The PDK used here is IHP SG13G2 with a modified .lib file: the timing, capacitance and power values were changed, while the .lef, .gds and wire RC files are unchanged. All results below are for the modified .lib, and differ from what the original PDK gives.

<file path="config.mk">
export PLATFORM = ihp-sg13g2
export DESIGN_NAME = uart_tx_fifo
export DESIGN_NICKNAME = d
export VERILOG_FILES = /design/src/rtl/uart_tx_fifo.sv
export SDC_FILE = /design/constraint.sdc
export NUM_CORES = 1
export LEC_CHECK = 0
export BUFFER_PORTS_ARGS = -buffer_cell sg13g2_buf_2
export CORE_MARGIN = 20
export CORE_UTILIZATION = 35
export CTS_CLUSTER_DIAMETER = 200
export CTS_CLUSTER_SIZE = 8
export DETAILED_ROUTE_END_ITERATION = 12
export LIB_FILES = /design/modified/sg13g2_stdcell_typ_1p20V_25C.lib
export PLACE_DENSITY_LB_ADDON = 0.08
export SYNTH_ARGS = -nofsm -noshare
export SYNTH_HDL_FRONTEND = slang
export SYNTH_SLANG_ARGS = --single-unit
</file>
<file path="constraint.sdc">
create_clock -name clk -period 1.95 [get_ports clk]
set_input_delay 0.39 -clock clk [delete_from_list [all_inputs] [get_ports clk]]
set_output_delay 0.39 -clock clk [all_outputs]
set_load 0.005 [all_outputs]
</file>
<file path="src/rtl/uart_tx_fifo.sv">
// UART transmitter with a small TX FIFO: configurable data width, parity and stop bits.
// Queued words go out as contiguous frames, LSB first, line idle high.
module uart_tx_fifo #(
    parameter int unsigned CLOCKS_PER_BIT = 4,
    parameter int unsigned DATA_BITS      = 8,
    parameter int unsigned PARITY         = 0,
    parameter int unsigned STOP_BITS      = 1,
    parameter int unsigned FIFO_DEPTH     = 4
) (
    input  logic                               clk,
    input  logic                               rst,
    input  logic [DATA_BITS-1:0]               tx_data,
    input  logic                               tx_valid,
    output logic                               tx_ready,
    output logic                               out_tx,
    output logic                               out_tx_busy,
    output logic [$clog2(FIFO_DEPTH+1)-1:0]    out_fifo_count
);

    localparam int unsigned CW  = $clog2(FIFO_DEPTH + 1);
    localparam int unsigned PW  = $clog2(FIFO_DEPTH);
    localparam int unsigned CCW = $clog2(CLOCKS_PER_BIT);
    localparam int unsigned BW  = $clog2(DATA_BITS);
    localparam logic PAR_EN  = (PARITY != 0);
    localparam logic PAR_ODD = (PARITY == 2);

    // Reject unsupported frame/FIFO configurations at elaboration time
    if (CLOCKS_PER_BIT < 2 || DATA_BITS < 5 || DATA_BITS > 9 || PARITY > 2 ||
        (STOP_BITS != 1 && STOP_BITS != 2) || FIFO_DEPTH < 2 ||
        (FIFO_DEPTH & (FIFO_DEPTH - 1)) != 0) begin : g_bad_params
        $error("uart_tx_fifo: illegal parameter set");
    end

    typedef enum logic [2:0] {
        S_IDLE,
        S_START,
        S_DATA,
        S_PARITY,
        S_STOP
    } state_t;

    state_t               state, state_n;
    logic [CCW-1:0]       cyc_cnt, cyc_n;
    logic [BW-1:0]        bit_cnt, bit_n;
    logic [DATA_BITS-1:0] shreg, sh_n;
    logic                 par_bit, par_n;
    logic                 tx_n;

    logic [DATA_BITS-1:0] mem [FIFO_DEPTH];
    logic [PW-1:0]        wr_ptr, rd_ptr;
    logic                 push_c, pop_c, last_cyc_c, fifo_nonempty_c;
    logic [DATA_BITS-1:0] head_c;

    assign tx_ready        = (out_fifo_count != CW'(FIFO_DEPTH));
    assign fifo_nonempty_c = (out_fifo_count != '0);
    assign out_tx_busy     = (state != S_IDLE) || fifo_nonempty_c;
    assign push_c          = tx_valid && tx_ready;
    assign head_c          = mem[rd_ptr];
    assign last_cyc_c      = (cyc_cnt == CCW'(CLOCKS_PER_BIT - 1));

    // Next-state and next-line logic; a frame start pops the FIFO head
    always_comb begin
        state_n = state;
        cyc_n   = cyc_cnt;
        bit_n   = bit_cnt;
        sh_n    = shreg;
        par_n   = par_bit;
        tx_n    = out_tx;
        pop_c   = 1'b0;

        if (state != S_IDLE) begin
            cyc_n = last_cyc_c ? '0 : cyc_cnt + CCW'(1);
        end

        case (state)
            S_IDLE: begin
                tx_n = 1'b1;
                if (fifo_nonempty_c) begin
                    pop_c = 1'b1;
                end
            end
            S_START: begin
                if (last_cyc_c) begin
                    state_n = S_DATA;
                    bit_n   = '0;
                    tx_n    = shreg[0];
                end
            end
            S_DATA: begin
                if (last_cyc_c) begin
                    if (bit_cnt == BW'(DATA_BITS - 1)) begin
                        bit_n = '0;
                        if (PAR_EN) begin
                            state_n = S_PARITY;
                            tx_n    = par_bit;
                        end else begin
                            state_n = S_STOP;
                            tx_n    = 1'b1;
                        end
                    end else begin
                        bit_n = bit_cnt + BW'(1);
                        sh_n  = shreg >> 1;
                        tx_n  = shreg[1];
                    end
                end
            end
            S_PARITY: begin
                if (last_cyc_c) begin
                    state_n = S_STOP;
                    bit_n   = '0;
                    tx_n    = 1'b1;
                end
            end
            S_STOP: begin
                if (last_cyc_c) begin
                    if (bit_cnt == BW'(STOP_BITS - 1)) begin
                        bit_n = '0;
                        if (fifo_nonempty_c) begin
                            pop_c = 1'b1;
                        end else begin
                            state_n = S_IDLE;
                            tx_n    = 1'b1;
                        end
                    end else begin
                        bit_n = bit_cnt + BW'(1);
                    end
                end
            end
            default: begin
                state_n = S_IDLE;
                tx_n    = 1'b1;
            end
        endcase

        // Back-to-back start: load the next word the same edge the previous frame ends
        if (pop_c) begin
            state_n = S_START;
            cyc_n   = '0;
            bit_n   = '0;
            sh_n    = head_c;
            par_n   = (^head_c) ^ PAR_ODD;
            tx_n    = 1'b0;
        end
    end

    always_ff @(posedge clk or posedge rst) begin
        if (rst) begin
            state          <= S_IDLE;
            cyc_cnt        <= '0;
            bit_cnt        <= '0;
            shreg          <= '0;
            par_bit        <= 1'b0;
            out_tx         <= 1'b1;
            out_fifo_count <= '0;
            wr_ptr         <= '0;
            rd_ptr         <= '0;
        end else begin
            state          <= state_n;
            cyc_cnt        <= cyc_n;
            bit_cnt        <= bit_n;
            shreg          <= sh_n;
            par_bit        <= par_n;
            out_tx         <= tx_n;
            out_fifo_count <= out_fifo_count + CW'(push_c) - CW'(pop_c);
            if (push_c) begin
                wr_ptr <= wr_ptr + PW'(1);
            end
            if (pop_c) begin
                rd_ptr <= rd_ptr + PW'(1);
            end
        end
    end

    // Storage needs no reset; validity is tracked by the count
    always_ff @(posedge clk) begin
        if (push_c) begin
            mem[wr_ptr] <= tx_data;
        end
    end

endmodule

</file>
<file path="ihp-sg13g2_excerpts/config.mk">
# Some lines of ihp-sg13g2/config.mk
# A value set with ?= is a default, which the design's own settings replace.
export DONT_USE_CELLS += \
sg13g2_lgcp_1 \
sg13g2_sighold \
sg13g2_slgcp_1 \
sg13g2_dfrbp_2
export IO_PLACER_V ?= Metal2
export IO_PLACER_H ?= Metal3
export CORE_MARGIN ?= 17.5
export PLACE_DENSITY ?= 0.65
export MIN_ROUTING_LAYER    ?= Metal2
export MAX_ROUTING_LAYER    ?= Metal5
</file>
<file path="ihp-sg13g2_excerpts/tech.lef">
# Some lines of ihp-sg13g2/lef/sg13g2_tech.lef
LAYER Metal2
  TYPE ROUTING ;
  DIRECTION VERTICAL ;
  PITCH 0.48 ;
  WIDTH 0.20 ;
END Metal2
LAYER Metal3
  TYPE ROUTING ;
  DIRECTION HORIZONTAL ;
  PITCH 0.42 ;
  WIDTH 0.20 ;
END Metal3
LAYER Metal4
  TYPE ROUTING ;
  DIRECTION VERTICAL ;
  PITCH 0.48 ;
  WIDTH 0.20 ;
END Metal4
LAYER Metal5
  TYPE ROUTING ;
  DIRECTION HORIZONTAL ;
  PITCH 0.42 ;
  WIDTH 0.20 ;
END Metal5
# Some lines of ihp-sg13g2/lef/sg13g2_stdcell.lef
SITE CoreSite
  CLASS CORE ;
  SIZE 0.48 BY 3.78 ;
END CoreSite
</file>
<file path="ihp-sg13g2_excerpts/setRC.tcl">
# Some lines of ihp-sg13g2/setRC.tcl
# Resistance in kohm and capacitance in pF, per um of wire. Final timing uses extracted values instead.
set_layer_rc -layer Metal2 -resistance 2.53519E-03 -capacitance 1.69121E-04
set_layer_rc -layer Metal3 -resistance 1.54329E-03 -capacitance 1.82832E-04
set_layer_rc -layer Metal4 -resistance 6.31424E-04 -capacitance 1.66454E-04
set_layer_rc -layer Metal5 -resistance 6.84051E-04 -capacitance 8.57431E-05
set_wire_rc -signal -resistance 2.07259E-03 -capacitance 1.73072E-04
set_wire_rc -clock -resistance 2.48603E-03 -capacitance 1.44812E-04
</file>
<file path="ihp-sg13g2_excerpts/modified/cells.lib">
/* Modified .lib (not the original IHP SG13G2 values) */
/* Excerpt of the modified library that the flow read. Cells: for some kinds of gate, the type with
   the most instances after synthesis (run 1). It also covers part of the worst setup path after
   layout (run 1). Some of that path's arcs have their delay table, with only the index points near
   the path's slews and loads. Further tables are examples, with their first few index points only.
   Other cells, attributes and tables are omitted. */
/* /design/modified/sg13g2_stdcell_typ_1p20V_25C.lib (modified) */
library (sg13g2_stdcell_typ_1p20V_25C) {
  delay_model : table_lookup;
  capacitive_load_unit (1,pf);
  leakage_power_unit : "1pW";
  time_unit : "1ns";
  voltage_unit : "1V";
  nom_voltage : 1.2;
  power_lut_template (POWER_7x7ds1) {
    variable_1 : input_transition_time;
    variable_2 : total_output_net_capacitance;
  }
  lu_table_template (TIMING_DELAY_7x7ds1) {
    variable_1 : input_net_transition;
    variable_2 : total_output_net_capacitance;
  }
  power_lut_template (passive_POWER_7x1ds1) {
    variable_1 : input_transition_time;
  }
  cell (sg13g2_a21oi_1) {
    area : 9.072;
    cell_leakage_power : 204.914;
    pin (Y) {
      direction : "output";
      function : "!((A1*A2)+B1)";
      max_capacitance : 0.3;
      timing () {
        related_pin : "A1";
        timing_sense : negative_unate;
        timing_type : combinational;
        cell_rise (TIMING_DELAY_7x7ds1) {
          index_1 ("0.0186, 0.0966");
          index_2 ("0.001, 0.0234");
          values ( \
            "0.059576, 0.226953", \
            "0.0922627, 0.268176" \
          );
        }
      }
    }
    pin (A1) {
      direction : "input";
      capacitance : 0.00250155;
    }
    pin (A2) {
      direction : "input";
      capacitance : 0.00253108;
    }
    pin (B1) {
      direction : "input";
      capacitance : 0.00238898;
    }
  }
  cell (sg13g2_and2_1) {
    area : 9.072;
    cell_leakage_power : 119.721;
    pin (X) {
      direction : "output";
      function : "(A*B)";
      max_capacitance : 0.3;
      timing () {
        related_pin : "A";
        timing_sense : positive_unate;
        timing_type : combinational;
        cell_rise (TIMING_DELAY_7x7ds1) {
          index_1 ("0.0186, 0.0966");
          index_2 ("0.001, 0.0234");
          values ( \
            "0.0861867, 0.175607", \
            "0.128033, 0.218719" \
          );
        }
      }
    }
    pin (A) {
      direction : "input";
      capacitance : 0.0020849;
    }
    pin (B) {
      direction : "input";
      capacitance : 0.00207962;
    }
  }
  cell (sg13g2_buf_1) {
    area : 7.2576;
    cell_leakage_power : 92.6663;
    pin (X) {
      direction : "output";
      function : "A";
      max_capacitance : 0.3;
    }
    pin (A) {
      direction : "input";
      capacitance : 0.00235393;
    }
  }
  cell (sg13g2_buf_2) {
    area : 9.072;
    pin (X) {
      direction : "output";
      function : "A";
      max_capacitance : 0.6;
      timing () {
        related_pin : "A";
        timing_sense : positive_unate;
        timing_type : combinational;
        cell_fall (TIMING_DELAY_7x7ds1) {
          index_1 ("0.0966, 0.174");
          index_2 ("0.001, 0.0468");
          values ( \
            "0.114848, 0.188976", \
            "0.142995, 0.21937" \
          );
        }
      }
    }
    pin (A) {
      direction : "input";
      capacitance : 0.00272403;
    }
  }
  cell (sg13g2_dfrbpq_1) {
    area : 48.9888;
    cell_leakage_power : 719.828;
    pin (Q) {
      direction : "output";
      function : "IQ";
      max_capacitance : 0.3;
      timing () {
        related_pin : "CLK";
        timing_sense : non_unate;
        timing_type : rising_edge;
        cell_fall (TIMING_DELAY_7x7ds1) {
          index_1 ("0.0186, 0.0966");
          index_2 ("0.001, 0.0234, 0.039");
          values ( \
            "0.240685, 0.326224, 0.38022", \
            "0.299355, 0.385091, 0.439301" \
          );
        }
      }
    }
    pin (CLK) {
      direction : "input";
      capacitance : 0.00207726;
      internal_power () {
        rise_power (passive_POWER_7x1ds1) {
          index_1 ("0.0186, 0.0966");
          values ( \
            "0.0124829, 0.0120464" \
          );
        }
      }
    }
    pin (D) {
      direction : "input";
      capacitance : 0.00106471;
    }
    pin (RESET_B) {
      direction : "input";
      capacitance : 0.00381499;
    }
    ff (IQ,IQN) {
      clear : "RESET_B'";
      clocked_on : "CLK";
      next_state : "D";
    }
  }
  cell (sg13g2_inv_1) {
    area : 5.4432;
    cell_leakage_power : 74.9738;
    pin (Y) {
      direction : "output";
      function : "!(A)";
      max_capacitance : 0.3;
      timing () {
        related_pin : "A";
        timing_sense : negative_unate;
        timing_type : combinational;
        cell_fall (TIMING_DELAY_7x7ds1) {
          index_1 ("0.0966, 0.174, 0.3294");
          index_2 ("0.001, 0.0234, 0.039");
          values ( \
            "0.0484147, 0.143777, 0.189688", \
            "0.0614963, 0.185312, 0.23933", \
            "0.0780411, 0.247465, 0.317149" \
          );
        }
      }
    }
    pin (A) {
      direction : "input";
      capacitance : 0.00278143;
    }
  }
  cell (sg13g2_mux2_1) {
    area : 18.144;
    cell_leakage_power : 384.289;
    pin (X) {
      direction : "output";
      function : "(!S*A0)+(S*A1)";
      max_capacitance : 0.3;
      timing () {
        related_pin : "A0";
        timing_sense : positive_unate;
        timing_type : combinational;
        cell_rise (TIMING_DELAY_7x7ds1) {
          index_1 ("0.0186, 0.0966, 0.174");
          index_2 ("0.001, 0.0234");
          values ( \
            "0.0940926, 0.1782", \
            "0.136389, 0.220893", \
            "0.165171, 0.250739" \
          );
        }
      }
      internal_power () {
        related_pin : "S";
        rise_power (POWER_7x7ds1) {
          index_1 ("0.0186, 0.0966");
          index_2 ("0.001, 0.0234, 0.039");
          values ( \
            "0.00771525, 0.00803876, 0.00806214", \
            "0.00763762, 0.00794472, 0.00799436" \
          );
        }
      }
    }
    pin (A0) {
      direction : "input";
      capacitance : 0.00225225;
    }
    pin (A1) {
      direction : "input";
      capacitance : 0.00233653;
    }
    pin (S) {
      direction : "input";
      capacitance : 0.00409075;
    }
  }
  cell (sg13g2_nand2_1) {
    area : 7.2576;
    cell_leakage_power : 98.3072;
    pin (Y) {
      direction : "output";
      function : "!(A*B)";
      max_capacitance : 0.3;
      timing () {
        related_pin : "A";
        timing_sense : negative_unate;
        timing_type : combinational;
        cell_rise (TIMING_DELAY_7x7ds1) {
          index_1 ("0.0186, 0.0966");
          index_2 ("0.001, 0.0234");
          values ( \
            "0.0218093, 0.0833859", \
            "0.0419574, 0.124332" \
          );
        }
      }
    }
    pin (A) {
      direction : "input";
      capacitance : 0.00271277;
    }
    pin (B) {
      direction : "input";
      capacitance : 0.00279943;
    }
  }
  cell (sg13g2_nor2_1) {
    area : 7.2576;
    cell_leakage_power : 69.6557;
    pin (Y) {
      direction : "output";
      function : "!(A+B)";
      max_capacitance : 0.3;
      timing () {
        related_pin : "B";
        timing_sense : negative_unate;
        timing_type : combinational;
        cell_rise (TIMING_DELAY_7x7ds1) {
          index_1 ("0.0186, 0.0966");
          index_2 ("0.001, 0.0234");
          values ( \
            "0.0602543, 0.285403", \
            "0.0991411, 0.34542" \
          );
        }
      }
    }
    pin (A) {
      direction : "input";
      capacitance : 0.00279743;
    }
    pin (B) {
      direction : "input";
      capacitance : 0.00268554;
    }
  }
  cell (sg13g2_o21ai_1) {
    area : 9.072;
    cell_leakage_power : 217.821;
    pin (Y) {
      direction : "output";
      function : "!((A1+A2)*B1)";
      max_capacitance : 0.3;
      timing () {
        related_pin : "A1";
        timing_sense : negative_unate;
        timing_type : combinational;
        cell_rise (TIMING_DELAY_7x7ds1) {
          index_1 ("0.0186, 0.0966");
          index_2 ("0.001, 0.0234, 0.039");
          values ( \
            "0.118978, 0.398056, 0.589152", \
            "0.16972, 0.455737, 0.647336" \
          );
        }
      }
      internal_power () {
        related_pin : "B1";
        rise_power (POWER_7x7ds1) {
          index_1 ("0.0186, 0.0966, 0.174");
          index_2 ("0.001, 0.0234");
          values ( \
            "0.00148448, 0.00193465", \
            "0.00135005, 0.00172776", \
            "0.00148002, 0.00160096" \
          );
        }
      }
    }
    pin (A1) {
      direction : "input";
      capacitance : 0.00367499;
    }
    pin (A2) {
      direction : "input";
      capacitance : 0.00364125;
    }
    pin (B1) {
      direction : "input";
      capacitance : 0.0034985;
    }
  }
  cell (sg13g2_or3_1) {
    area : 12.7008;
    cell_leakage_power : 107.292;
    pin (X) {
      direction : "output";
      function : "(A+B+C)";
      max_capacitance : 0.3;
      timing () {
        related_pin : "A";
        timing_sense : positive_unate;
        timing_type : combinational;
        cell_fall (TIMING_DELAY_7x7ds1) {
          index_1 ("0.0966, 0.174");
          index_2 ("0.001, 0.0234");
          values ( \
            "0.279953, 0.411376", \
            "0.312947, 0.446441" \
          );
        }
      }
    }
    pin (A) {
      direction : "input";
      capacitance : 0.00282771;
    }
    pin (B) {
      direction : "input";
      capacitance : 0.00275512;
    }
    pin (C) {
      direction : "input";
      capacitance : 0.00261936;
    }
  }
  cell (sg13g2_tiehi) {
    area : 7.2576;
    cell_leakage_power : 98.7124;
    pin (L_HI) {
      direction : "output";
      function : "1";
    }
  }
  cell (sg13g2_xnor2_1) {
    area : 14.5152;
    cell_leakage_power : 305.784;
    pin (Y) {
      direction : "output";
      function : "!(A^B)";
      max_capacitance : 0.3;
      timing () {
        related_pin : "A";
        timing_sense : non_unate;
        timing_type : combinational;
        cell_rise (TIMING_DELAY_7x7ds1) {
          index_1 ("0.0186, 0.0966");
          index_2 ("0.001, 0.0234, 0.039");
          values ( \
            "0.084314, 0.288943, 0.428338", \
            "0.127004, 0.338804, 0.478762" \
          );
        }
      }
    }
    pin (A) {
      direction : "input";
      capacitance : 0.00410391;
    }
    pin (B) {
      direction : "input";
      capacitance : 0.00371447;
    }
  }
}
</file>
# results with the modified .lib
### Word level (Yosys, flattened, before mapping)

Memories as Yosys holds them, arrays and structs flattened.
Cells that the tools add are included.

* output and inout port bits: 6
* memories: 1
* register bits: 24
* bits in writable memories: 32
* input port bits: 11
* logic and storage cells: 85

Memory list
* mem: words 4, bits a word 8, read ports 1, clocked after Yosys merged registers in 0, wr ports 1, line 49 `logic [DATA_BITS-1:0] mem [FIFO_DEPTH];`

* equality and inequality tests: 17
* reduce and logical (&&, ||, !) cells: 15
* add/subtract/negate cells: 6
* multiplexer cells: 38

Operators by type and width (number)
* $mux 3: 14
* $mux 8: 4
* $ne 3x3->1 const B: 8
* $pmux 3 s5: 1
* $mux 1: 13
* $pmux 3 s3: 1
* $reduce_and 8->1: 1
* $add 2x1->2 const B: 3
* $eq 3x2->1 const B: 2
* $eq 3x3->1 const B: 2
* $logic_not 3->1: 2
* $mux 2: 3
* $reduce_and 6->1: 1
* $reduce_bool 2->1: 3
* $reduce_bool 3->1: 2
* $ne 2x2->1 const B: 2
* $pmux 1 s4: 1
* $reduce_and 4->1: 1
* $reduce_bool 4->1: 1
* $add 3x1->3: 1
* $add 3x1->3 const B: 1
* $eq 3x1->1 const B: 1
* $ne 3x1->1 const B: 1
* $reduce_and 3->1: 1
* 6 further kinds: 6

### Logic depth before layout (Yosys ltp)

Gate-level depths: netlist (run 1).

* depth in word-level cells: 7
* depth in mapped cells: 6
* mapped depth without buffers: 6

### Worst setup path before layout (run 1)

OpenSTA, ideal clock, no wires.

* path kind: register to register
* from: register bit_cnt[1]
* to: register rd_ptr[1]
* path slack: 259 ps
* data required time: 1739 ps
* arrival: 1480 ps
* cell stages (with the launch flop): 7
* clock period less this slack: 1691 ps
* cell sequence: dfrbpq_1 > or2_1 > o21ai_1 > and3_1 > buf_8 > nand2_1 > xnor2_1

* longest elaborated chain between the ends: 4

Ends and longest elaborated chain
* start, declared: line 44 `logic [BW-1:0] bit_cnt, bit_n;`
* start signal, assigned: line 160 `bit_cnt <= bit_n;`
* $logic_not 3->1: line 116 `if (bit_cnt == BW'(STOP_BITS - 1)) begin`
* $mux 1: line 116
* $mux 1: line 115 `if (last_cyc_c) begin`
* $pmux 1 s2: line 75 `case (state)`
* end signal, assigned: line 169 `rd_ptr <= rd_ptr + PW'(1);`
* end, declared: line 50 `logic [PW-1:0] wr_ptr, rd_ptr;`

Every way passes these cells.
A chain may end at the register's enable or synchronous reset.

### Worst setup path after layout (run 1)

* from: register state[1]
* to: output port out_tx_busy

* longest elaborated chain between the ends: 2

Ends and longest elaborated chain
* start, declared: line 42 `state_t state, state_n;`
* start signal, assigned: line 158 `state <= state_n;`
* $reduce_bool 3->1: line 56 `assign out_tx_busy = (state != S_IDLE) || fifo_nonempty_c;`
* $logic_or 1x1->1: line 56
* end, declared: line 16 `output logic out_tx_busy,`

Every way passes these cells.

### The excerpt's cells in the synthesized netlist (run 1)

Instances and area
* dfrbpq_1: number 56, area 2743.4 um^2
* mux2_1: number 47, area 852.8 um^2
* nor2_1: number 12, area 87.1 um^2
* o21ai_1: number 11, area 99.8 um^2
* nand2_1: number 8, area 58.1 um^2
* a21oi_1: number 7, area 63.5 um^2
* inv_1: number 7, area 38.1 um^2
* xnor2_1: number 6, area 87.1 um^2
* and2_1: number 3, area 27.2 um^2
* buf_1: number 3, area 21.8 um^2
* or3_1: number 2, area 25.4 um^2
* buf_2: number 1, area 9.1 um^2
* tiehi: number 1, area 7.3 um^2
* types not in the excerpt (17): number 42, area 685.8 um^2
* total: number 206, area 4806.3 um^2

### Worst setup path after layout (run 1), arc by arc

Extracted parasitics: loads include the wires, and delays are computed at the effective capacitance, not at the whole load.

* path kind: register to output
* clock arrival at the launching flip-flop: 0.2815 ns

Arcs
* dfrbpq_1: pins CLK->Q, edges rise->fall, wire delay to the input 0.0000 ns, input slew 0.0562 ns, fanout 7, load 0.0286 pF, arc delay 0.3725 ns, output arrival 0.6541 ns
* or3_1: pins A->X, edges fall->fall, wire delay to the input 0.0002 ns, input slew 0.1455 ns, fanout 2, load 0.0080 pF, arc delay 0.3424 ns, output arrival 0.9967 ns
* nor2_1: pins B->Y, edges fall->rise, wire delay to the input 0.0000 ns, input slew 0.0866 ns, fanout 2, load 0.0067 pF, arc delay 0.1563 ns, output arrival 1.1531 ns
* inv_1: pins A->Y, edges rise->fall, wire delay to the input 0.0000 ns, input slew 0.1438 ns, fanout 4, load 0.0191 pF, arc delay 0.1474 ns, output arrival 1.3005 ns
* buf_2: pins A->X, edges fall->fall, wire delay to the input 0.0002 ns, input slew 0.1159 ns, fanout 1, load 0.0089 pF, arc delay 0.1348 ns, output arrival 1.4355 ns

* arrival: 1.4357 ns
* data required time: 1.5600 ns
* path slack: 0.1243 ns

# results with the modified .lib
==> summary.txt, run 1 <==
Layout
  – Ant. Diodes: 0
  – Fin nets: 286
  – Reg area: 2745 um^2
  – Layout area overhead: 12.31%
  – Filler cells: 820
  – Multi-input gate area in the final layout: 1978 um^2
  – Layout cell share with drive strength beyond 1: 0.1465

CTS
  – TritonCTS clock tree: done
  – Clk root buf: buf_4
  – Post-cts hold buffer count: 0
  – Cts bufs inserted: 9
  – Sink Count: 56
  – Clock-pin slew on the worst setup and hold paths: 60 ps
  – Worst-Skew Late Latency: 280 ps
  – CTS H-Tree Depth: 3
  – Max Buffers Root-to-Sink: 2

Synth
  – Top post-synthesis cells by area: dfrbpq_1, mux2_1, mux4_1
  – Post-Syn Area: 4806 um^2
  – Yosys top cell area share: 0.5708
  – #FFs+latches synth: 56
  – Cell taking the most area after synthesis: dfrbpq_1
  – Synth Flop Type: dfrbpq_1
  – Total of warnings raised by yosys: 1
  – Syn Inst Count: 206
  – Syn_area_per_cell: 23.33 um^2
  – Post-synth cell types: 30
  – Seq/Total Area, Yosys: 0.5708

Routing
  – Initial drt markers: 47
  – Drc violations: 0
  – Final antenna-violating net count: 0
  – Total number of vias: 1,652
  – Routed WL: 7250 um
  – Routed length per instance: 26.56 um
  – DR vias/cell: 6.051
  – First-pass DRT Iterations: 4

Global routing
  – GRT overflow: 0
  – Number of global-route vias before repair: 1,783
  – Initial antenna violation count: 0
  – Largest net degree at the start of global routing: 9
  – Grt Metal3 use: 0.07112
  – GR peak layer: Metal2
  – Total GRT Usage: 0.04289
  – First-pass GRT wire length: 11,480 um
  – Metal4 Use GR: 0
  – Metal2 GRT Util: 0.1041

Die
  – Die Area: 24,710 um^2
  – Core Region: 13,230 um^2
  – Initial Utilization: 0.3634
  – Row Count: 30
  – Die Height: 157.2 um
  – Die Span X: 157.2 um
  – # IOs: 17
  – Tap cells: 0

Critical path
  – Crit-path cells: or3_1 > nor2_1 > inv_1 > buf_2
  – Crit path buffers/inverters: 2
  – Critical path startpoint category: flip-flop
  – CP max FO: 7
  – Slowest CP cell: dfrbpq_1
  – Slowest cell delay on critical path: 370 ps
  – Crit path DAT: 1440 ps
  – CP Class: flip-flop to output pin
  – Crit path max-delay family: simple AND/OR/NAND/NOR gates
  – Setup crit end kind: output pin
  – Crit path required time: 1560 ps

Pwr
  – Static Leak: 845.3 nW
  – Power Dens Cells: 804.7 nW/um^2
  – Total power draw: 0.004344 W
  – Worst vdd ir: 4440 uV

Timing
  – Final Hold Viols: 0
  – Max-fanout violation count: 0
  – Min Clock Period, post-route: 1826 ps
  – Fin Clk Skew: 5.681 ps
  – Max-slew violation count: 0
  – Setup TNS: 0 ps
  – Max Freq: 547.7 MHz
  – Finish-stage setup viols: 0
  – Hold Slack: 365.1 ps
  – RSZ-0062 raised after global routing: false
  – Fin crit share: 0.9362
  – Rel. slew slack: 0.8665
  – Worst-Margin Slew: 334.8 ps

Placement
  – DPL Wire Length: 5172 um
  – Port Buffer Count: 16
  – Placer Congestion: 0.4704

Run status
  – Status: complete, no violations

Worst hold path
  – Worst hold path class: primary input to flip-flop

Job
  – Max cap viols: 0
==> metal layers <==
layer / wire [um] / vias to the layer above
Metal5: 0 / -
Metal4: 27 / 0
Metal3: 3391 / 12
Metal2: 3830 / 741
Metal1: - / 899
==> layout make-up <==
cell class	instances	share of cell area
Multi-Input combinational cell	137	0.3664
Inverter	7	0.007059
Timing Repair Buffer	32	0.05076
Sequential cell	56	0.5086
Tie cell	32	0.04303
Clock buffer	9	0.02420
==> kinds of logic (layout without fill, tap and decap cells) <==
family	after synthesis	after routing	share of synthesized area
AO/OA/AOI/OAI	22	22	0.04454
XOR/XNOR	6	6	0.01812
buffers and inverters	12	48	0.01925
flip-flops	56	56	0.5708
multiplexers	55	55	0.2408
other	1	32	0.001510
AND/OR/NAND/NOR	54	54	0.1049
==> state kept, by name (all words and copies together), names as in the netlist <==
signal          count
bit_cnt             3
cyc_cnt             2
mem                32
out_fifo_count      3
out_tx              1
rd_ptr              2
shreg               8
state               3
wr_ptr              2
==> worst reg2reg max path: cells and delay by family (launching register included) <==
family | cells | stage delay [ps]
and+or+nand+nor | 2 | 650
AOI/OAI and AO/OA | 3 | 630
DFF | 1 | 350
==> per-stage QoR <==
stage                 util  worst slack (ps)  cell area, um^2  cells
floorplan                -             258.6             5031    237
global placement    0.3963             46.52             5242    263
detailed placement  0.3963             49.97             5242    263
CTS                 0.4062             38.76             5372    272
global route        0.4081             6.804             5398    273
finish              0.4081             124.3             5398    273
==> where the power goes <==
| group | switching (W) | internal [W] | total (W) |
|---|---|---|---|
| Clock | 0.000217 | 0.000146 | 0.000364 |
| Sequential | 0.000235 | 0.00263 | 0.00286 |
| Combinational | 0.000448 | 0.000669 | 0.00112 |
==> cell usage after synthesis (all sizes together) (2+ instances only) <==
| cell | instances |
|---|---|
| mux4 | 8 |
| nand2b | 3 |
| nor2b | 3 |
| dfrbpq | 56 |
| mux2 | 47 |
| a21oi | 7 |
| nand3b | 3 |
| nand2 | 8 |
| xnor2 | 6 |
| a21o | 2 |
| nand3 | 7 |
| nor4 | 2 |
| and2 | 3 |
| nor2 | 14 |
| buf | 5 |
| or3 | 2 |
| o21ai | 11 |
| inv | 7 |
| nor3 | 4 |
| or2 | 2 |
==> path summary, 6_finish.rpt <==
check / from / endpoint / slack [ps] / depth (start not counted)
hold reg to reg: out_tx$_DFFE_PP1P_ / out_tx$_DFFE_PP1P_ / 450 / 2
hold / removal: tx_data[6] / mem[0][6]$_DFFE_PP_ / 370 / 2
min in group asynchronous: rst / out_fifo_count[0]$_DFF_PP0_ / 560 / 2
max in group asynchronous: rst / out_fifo_count[1]$_DFF_PP0_ / 1050 / 3
setup reg to reg: bit_cnt[1]$_DFFE_PP0P_ / cyc_cnt[1]$_DFFE_PP0P_ / 150 / 5
setup / recovery: state[1]$_DFFE_PP0P_ / out_tx_busy / 120 / 4
==> timing repair <==
action | in CTS | in global routing
setup buffers | 0 | 1
resized for setup | 0 | 4
setup endpoints to repair | 0 | 3
==> cell usage in the layout (no fill, tap or decap), types with 2 or more instances in the layout <==
cell type,n
mux4_1,8
buf_1,9
nand3_1,7
nand2b_1,3
nor2_2,3
nand2_1,8
a21o_1,2
nor3_2,2
nor2_1,11
nand3b_1,3
and2_1,3
nor2b_1,3
mux2_1,47
tiehi,32
inv_1,7
or3_1,2
o21ai_1,11
buf_2,23
or2_1,2
nor3_1,2
a21oi_1,7
xnor2_1,6
dfrbpq_1,55
buf_4,9
Note: power is estimated with default switching activity, not from simulation.
==> run 2, diff against run 1 <==
PLACE_DENSITY = 0.51   (was not set)
PLACE_DENSITY_LB_ADDON = not set   (was 0.08)
# results with the modified .lib
==> summary.txt, run 2 (synthesized netlist as in run 1, its figures left out) <==
Layout
  – Layout cell share with drive strength beyond 1: 0.1387 (-0.007834)
  – Ant. Diodes: 0 (unchanged)
  – Fin nets: 287 (+0.35%)
  – Most frequent cells in the layout: dfrbpq_1, mux2_1, tiehi, buf_2
  – Filler cells: 807 (-1.6%)
  – Layout area overhead: 12.27% (about the same)
  – Largest regs: mem x32, shreg x8
  – Most common cell after layout, fill and taps aside: dfrbpq_1
  – Design Area, Final: 5396 um^2 (about the same)
  – Number of flip-flops under the largest register name: 32 (unchanged)
  – Largest Register: mem

Die
  – Initial Utilization: 0.3634 (unchanged)
  – Tap cells: 0 (unchanged)
  – Core Region: 13,230 um^2 (unchanged)
  – Row Count: 30 (unchanged)
  – Die Height: 157.2 um (unchanged)
  – Die Area: 24,710 um^2 (unchanged)
  – Die Span X: 157.2 um (unchanged)
  – # IOs: 17 (unchanged)

Timing
  – Rel. slew slack: 0.8718 (+0.005356)
  – Setup TNS: 0 ps (unchanged)
  – Fin crit share: 0.9352 (-0.001014)
  – Worst-Margin Slew: 321.4 ps (-13.43 ps)
  – Final Hold Viols: 0 (unchanged)
  – Max Freq: 548.3 MHz (+0.11%)
  – Finish-stage setup viols: 0 (unchanged)
  – Hold Slack: 361.5 ps (-3.625 ps)
  – Min Clock Period, post-route: 1824 ps (-1.977 ps)
  – Fin Clk Skew: 5.551 ps (-0.1296 ps)
  – Max-slew violation count: 0 (unchanged)
  – Max-fanout violation count: 0 (unchanged)
  – RSZ-0062 raised after global routing: false

Placement
  – DPL Wire Length: 5127 um (-0.88%)
  – Port Buffer Count: 16 (unchanged)
  – Placed inst area: 5256 um^2 (+0.28%)
  – Placer Congestion: 0.4742 (+0.81%)

Critical path
  – Slowest cell delay on critical path: 330 ps (-40 ps)
  – Crit path required time: 1560 ps (about the same)
  – Slowest CP cell: dfrbpq_2
  – CP max FO: 5 (-2)
  – Setup crit end kind: output pin
  – Crit-path cells: buf_1 > or3_1 > nor2_2 > inv_1 > buf_2
  – Crit path buffers/inverters: 3 (+1)
  – Crit path DAT: 1430 ps (about the same)
  – Critical path startpoint category: flip-flop
  – CP Class: flip-flop to output pin
  – Crit path max-delay family: simple AND/OR/NAND/NOR gates

Routing
  – DR vias/cell: 5.912 (-2.3%)
  – Initial drt markers: 55 (+17%)
  – Routed WL: 6876 um (-5.2%)
  – Final antenna-violating net count: 0 (unchanged)
  – Routed length per instance: 25.09 um (-5.5%)
  – Drc violations: 0 (unchanged)
  – First-pass DRT Iterations: 4 (unchanged)
  – Total number of vias: 1,620 (-1.9%)

CTS
  – Post-CTS setup buffer count: 0 (unchanged)
  – Cts bufs inserted: 9 (unchanged)
  – Max Buffers Root-to-Sink: 2 (unchanged)
  – Clock-pin slew on the worst setup and hold paths: 60 ps (about the same)
  – Worst-Skew Late Latency: 290 ps (about the same)
  – CTS H-Tree Depth: 3 (unchanged)
  – Clk root buf: buf_4
  – TritonCTS clock tree: done
  – Sink Count: 56 (unchanged)

Global routing
  – First-pass GRT wire length: 11,060 um (-3.6%)
  – Largest net degree at the start of global routing: 9 (unchanged)
  – Number of global-route vias before repair: 1,758 (-1.4%)
  – Initial antenna violation count: 0 (unchanged)
  – Total GRT Usage: 0.04137 (-0.001514)
  – GRT overflow: 0 (unchanged)

Pwr
  – Power Dens Cells: 798.0 nW/um^2 (-0.84%)
  – Static Leak: 854.0 nW (+1.0%)
  – Worst vdd ir: 5153 uV (+16%)

Run status
  – Status: complete, no violations

Worst hold path
  – Worst hold path class: primary input to flip-flop

Job
  – Max cap viols: 0 (unchanged)
-- run 2: power by group --
| part | total, W | switching [W] | internal (W) |
|---|---|---|---|
| registers | 0.00285 | 0.000221 | 0.00263 |
| clock network | 0.000355 | 0.000209 | 0.000145 |
| logic | 0.00110 | 0.000444 | 0.000657 |
-- run 2: repair_timing --
item,CTS,global route
hold buffers,0,0
setup endpoints to repair,0,1
gates resized for setup,0,3
-- run 2: area by class of cell --
cell class | count | area (um^2) | area share
repair buffers | 33 | 279.4 | 0.05178
inverters | 7 | 38.10 | 0.007061
multi-input cells | 137 | 1970 | 0.3652
flip-flops and latches | 56 | 2745 | 0.5087
tie cells | 32 | 232.2 | 0.04304
clock buffers | 9 | 130.6 | 0.02421
-- run 2: final timing paths --
| kind | start | endpoint | slack [ps] | cells after the start |
|---|---|---|---|---|
| min in group asynchronous | rst | wr_ptr[0]$_DFFE_PP0P_ | 520 | 2 |
| hold / removal | tx_data[2] | mem[3][2]$_DFFE_PP_ | 360 | 2 |
| setup / recovery | state[2]$_DFFE_PP0P_ | out_tx_busy | 130 | 5 |
| setup reg to reg | bit_cnt[1]$_DFFE_PP0P_ | shreg[5]$_DFFE_PP0P_ | 160 | 6 |
| hold reg to reg | out_tx$_DFFE_PP1P_ | out_tx$_DFFE_PP1P_ | 450 | 2 |
| max in group asynchronous | rst | out_tx$_DFFE_PP1P_ | 1110 | 3 |
-- run 2: metal layers --
layer   share of wire  global-route usage  wire length, um
Metal2           0.52             0.09981             3596
Metal5              0                   0                0
Metal4         0.0044                   0               30
Metal3           0.47             0.06910             3249
-- run 2: metrics by stage --
stage	instances	setup WS (ps)	util	power, W
floorplan	237	258.6	-	0.003703
global placement	265	209.8	0.3974	0.003989
detailed placement	265	170.4	0.3974	0.003997
CTS	274	24.26	0.4073	0.004347
global route	274	6.734	0.4080	0.004546
finish	274	126.3	0.4080	0.004306
